### config.mk
export PLATFORM = asap7
export DESIGN_NAME = prog_down_counter
export DESIGN_NICKNAME = d
export VERILOG_FILES = /design/src/rtl/prog_down_counter_pkg.sv /design/src/rtl/prog_down_counter.sv
export SDC_FILE = /design/constraint.sdc
export NUM_CORES = 1
export LEC_CHECK = 0
export BUFFER_PORTS_ARGS = -buffer_cell BUFx2_ASAP7_75t_R
export CAP_MARGIN = 20
export CORE_MARGIN = 0.75
export CORE_UTILIZATION = 40
export CORNER = BC
export DETAILED_ROUTE_END_ITERATION = 10
export HOLD_SLACK_MARGIN = 6.0
export PLACE_DENSITY_LB_ADDON = 0.05
export SYNTH_ARGS = -nofsm -noshare
export SYNTH_HDL_FRONTEND = slang
export SYNTH_SLANG_ARGS = --single-unit
### constraint.sdc
# times in ps, capacitances in fF
create_clock -name clk -period 439 [get_ports clk]
set_input_delay 21.95 -clock clk [delete_from_list [all_inputs] [get_ports clk]]
set_output_delay 21.95 -clock clk [all_outputs]
set_load 2 [all_outputs]
### src/rtl/prog_down_counter_pkg.sv
// Shared types and defaults for the programmable down counter.
package prog_down_counter_pkg;

  typedef enum logic [1:0] {
    IDLE  = 2'd0,
    COUNT = 2'd1,
    DONE  = 2'd2
  } state_e;

  localparam int DEFAULT_WIDTH = 8;

endpackage

### src/rtl/prog_down_counter.sv
// Programmable down counter with latch/decrement strobes, one-shot or
// auto-reload operation and a registered terminal-count pulse.
module prog_down_counter
  import prog_down_counter_pkg::*;
#(
  parameter int WIDTH = DEFAULT_WIDTH
) (
  input  logic             clk,
  input  logic             rst_n,
  input  logic [WIDTH-1:0] in,
  input  logic             latch,
  input  logic             dec,
  input  logic             auto_reload,
  output logic [WIDTH-1:0] counter,
  output logic             zero,
  output logic             tc,
  output logic             busy
);

  localparam logic [WIDTH-1:0] ONE = WIDTH'(1);

  state_e           state_q, state_d;
  logic [WIDTH-1:0] counter_q, counter_d;
  logic [WIDTH-1:0] reload_q, reload_d;
  logic             tc_q, tc_d;
  logic             busy_q, busy_d;

  always_comb begin
    state_d   = state_q;
    counter_d = counter_q;
    reload_d  = reload_q;
    tc_d      = 1'b0;

    if (latch) begin
      counter_d = in;
      reload_d  = in;
      state_d   = (in != '0) ? COUNT : IDLE;
    end else begin
      case (state_q)
        COUNT: begin
          if (dec) begin
            if (counter_q > ONE) begin
              counter_d = counter_q - ONE;
            end else if (counter_q == ONE) begin
              counter_d = '0;
              tc_d      = 1'b1;
            end else if (auto_reload) begin
              // Zero is held for one dec step before reloading, giving a
              // period of reload value + 1 strobes.
              counter_d = reload_q;
            end else begin
              state_d = DONE;
            end
          end
        end
        IDLE, DONE: begin
          state_d = state_q;
        end
        default: begin
          state_d   = IDLE;
          counter_d = '0;
        end
      endcase
    end

    busy_d = (state_d == COUNT);
  end

  always_ff @(posedge clk) begin
    if (!rst_n) begin
      state_q   <= IDLE;
      counter_q <= '0;
      reload_q  <= '0;
      tc_q      <= 1'b0;
      busy_q    <= 1'b0;
    end else begin
      state_q   <= state_d;
      counter_q <= counter_d;
      reload_q  <= reload_d;
      tc_q      <= tc_d;
      busy_q    <= busy_d;
    end
  end

  assign counter = counter_q;
  assign zero    = (counter_q == '0);
  assign tc      = tc_q;
  assign busy    = busy_q;

endmodule
==> out/results.tsv <==
stage	metric	value	unit
synth	synth-simple-area-share	27.0	%
critical_path	cp.arrival	255	ps
floorplan	initial_core_util	41.3	%
global_routing	grt.total_usage	6.64	%
min_path	min_from	in[0]	
critical_path	regToRegSetupSlack	215	ps
placement	dp.cells	191	
sta	skew	3.55	ps
route	drt_iter0_drc	9	
floorplan	dieArea	66.2	sq um
critical_path	critical_path_class	reg2reg	
power	combPwrFrac	29.5	%
floorplan	rows	24	
critical_path	rr_worst_depth	4	
synth	synth_xor_area_share	3.64	%
sta	setup_viol	0	
sta	finalHoldViolCount	0	
synth	syn_avg_cell_area	0.136	sq um
sta	setup_tns	0	ps
power	peakVddDrop	0.00149	V
clock_network	numCtsBuffers	3	
synth	syn_nets	143	
min_path	worstHoldPathType	in2reg	
placement	io_buffers	23	
global_routing	grt_pass1_vias	1219	
route	dr.pass1.iters	3	
synth	syn-cell-area	17.6	sq um
cells_and_area	areaGrowthSynthToFinish	15.2	%
cells_and_area	stdcell_count	196	
sta	fin_crit_sh	51.0	%
sta	tightest_slew	83.3	ps
global_routing	grt_overflow	0	
clock_network	cts_root_buf	BUFx2	
sta	fmax	4.47	GHz
critical_path	setup.worst_path.end_class	flop	
power	pwr-share-seq	43.7	%
critical_path	worstReg2RegStart	counter[1]	
clock_network	clock_sinks	19	
critical_path	path_max_fanout	12	
route	vias	1272	
cells_and_area	layout_commonest_cell	BUFx2	
critical_path	worstSetupStartpointType	flop	
global_routing	busiest_layer	M2	
synth	synth-adder-area-share	0	%
sta	fin_crit	224	ps
cells_and_area	num-nets-final	162	
route	wire_per_inst	1.73	um
min_path	hold_depth	3	
power	p_clk_share	26.8	%
global_routing	use_m2	15.8	%
cells_and_area	fillers	238	
power	power.density	8610	nW/um^2
floorplan	io_pins	24	
global_routing	grt_pass1_wl	554	um
cells_and_area	final_util	47.6	%
global_routing	grt.m4_usage	1.61	%
clock_network	cts_tree	done	
synth	ys_seq_area_share	31.4	%
route	antenna_left	0	
synth	ys_types	27	
cells_and_area	antenna_cells	0	
floorplan	die_width	8.14	um
power	power_switching	0.0555	mW
power	p_int	0.119	mW
placement	dp_hpwl	261	um
synth	synth_compound_area_share	28.7	%
route	routed_wl	340	um
clock_network	insertion_delay	35	ps
sta	slew_headroom	74.0	%
cells_and_area	drive_above_1_share	38.5	%
global_routing	grt_start_max_net_pins	20	
clock_network	cts_buffer_depth	2	
cells_and_area	final_cell_mix	BUFx2 (27), DFFHQNx1 (19), INVx1 (16)	
power	leakagePower	10.7	nW
critical_path	crit_required	470	ps
synth	ys_warn_count	1	
run_status	status	finished clean	
synth	synth_cells	130	
sta	maxSlewViolCount	0	
synth	synth_comb_area_leader	compound AO/OA/AOI/OAI gates	
power	switching_share	31.7	%
critical_path	reg2reg_to	counter[7]	
run	maxCapViolations	0	
clock_network	clk_pin_slew	28	ps
global_routing	m3_usage	12.5	%
floorplan	core	42.7	sq um
min_path	min_to	counter[0]	
route	route.detailed.drc	0	
sta	grt_setup_unrepaired	no	
clock_network	cts_max_level	1	
synth	synth-seq-cells	19	
placement	gp_congestion	0.498	
route	avgViaCountPerCell	6.49	
floorplan	dieHeight	8.14	um
logic make-up (layout without fill, tap and decap cells):
kind of cell | after synthesis | after routing
and+or+nand+nor | 47 | 47
AOI/OAI and AO/OA | 34 | 34
buffers and inverters | 26 | 44
DFF | 19 | 19
xor gates and xnor gates | 4 | 4
cells in the mapped netlist:
cell,instances,share of area [%]
AO211x2,1,1.3
AND4x2,1,0.66
AOI221x1,9,10
XNOR2x2,4,3.6
NAND2x1,3,1.5
AND4x1,4,2.3
OR3x1,1,0.50
OAI21x1,1,0.66
AO21x1,3,1.5
AND5x2,1,1.7
OR2x2,1,0.50
AND5x1,2,1.3
OA21x2,10,5.8
BUFx6f,2,1.7
INVx1,16,4.0
NOR2x1,9,4.5
AND3x1,7,3.5
BUFx2,5,2.1
OA211x2,1,0.66
BUFx3,3,1.5
AO21x2,1,0.58
AO221x1,1,0.83
DFFHQNx1,19,31
NAND3x1,3,2.7
AND2x2,9,4.5
OR4x1,6,3.5
AOI211x1,7,6.9
routing by layer:
layer / routed length, um / part of all wire, %
M2: 157 / 46
M3: 150 / 44
M4: 22 / 6.5
M6: 0 / 0
M5: 9 / 2.6
M7: 0 / 0
flip-flops by register name, summed over array words and instances (netlist names):
| name | flops |
|---|---|
| reload_q | 8 |
| tc | 1 |
| state_q | 2 |
| counter | 8 |
power by group through the flow:
stage               clock network, mW  logic, mW  registers [mW]
finish                         0.0469     0.0516          0.0764
global route                   0.0488     0.0545          0.0770
CTS                            0.0475     0.0521          0.0764
detailed placement                  0     0.0517          0.0789
global placement                    0     0.0516          0.0788
floorplan                           0     0.0477          0.0769
area by class of cell:
| type | count | area [sq um] | area share, % |
|---|---|---|---|
| clock buffer | 4 | 0.452 | 2.23 |
| inverter | 16 | 0.700 | 3.45 |
| multi-input combinational | 85 | 10.5 | 51.5 |
| sequential | 19 | 5.54 | 27.3 |
| tap | 48 | 1.40 | 6.89 |
| timing repair buffer | 24 | 1.75 | 8.61 |
worst max path at each step:
| stage | start | cells past startpoint | to |
|---|---|---|---|
| after floorplan | counter[7] | 6 | counter[0] |
| after global placement | counter[1] | 4 | counter[3] |
| after detailed placement | counter[1] | 4 | counter[1] |
| after CTS | counter[1] | 4 | counter[7] |
| after global routing | counter[1] | 4 | counter[7] |
| final | counter[1] | 4 | counter[7] |
critical path: stages, from the launching register on:
cell and delay (ps):
DFFHQNx1 59, AND4x1 60, AND5x2 49, AO21x2 29, AOI221x1 17
per-stage QoR:
| stage | area (sq um) | worst slack [ps] | hold WS (ps) | power [mW] |
|---|---|---|---|---|
| after floorplan | 17.6 | 250 | 21.5 | 0.125 |
| after global placement | 19.8 | 218 | 38.1 | 0.130 |
| after detailed placement | 19.8 | 214 | 38.2 | 0.131 |
| after CTS | 20.3 | 216 | 7.15 | 0.176 |
| after global routing | 20.3 | 207 | 9.08 | 0.180 |
| final | 20.3 | 215 | 7.75 | 0.175 |
repair_timing:
item,in CTS,in global routing
endpoints found under the hold margin,1,0
resized for setup,0,0
setup buffers,0,0
hold buffers,1,0
Note: power is estimated with default switching activity, not from simulation.
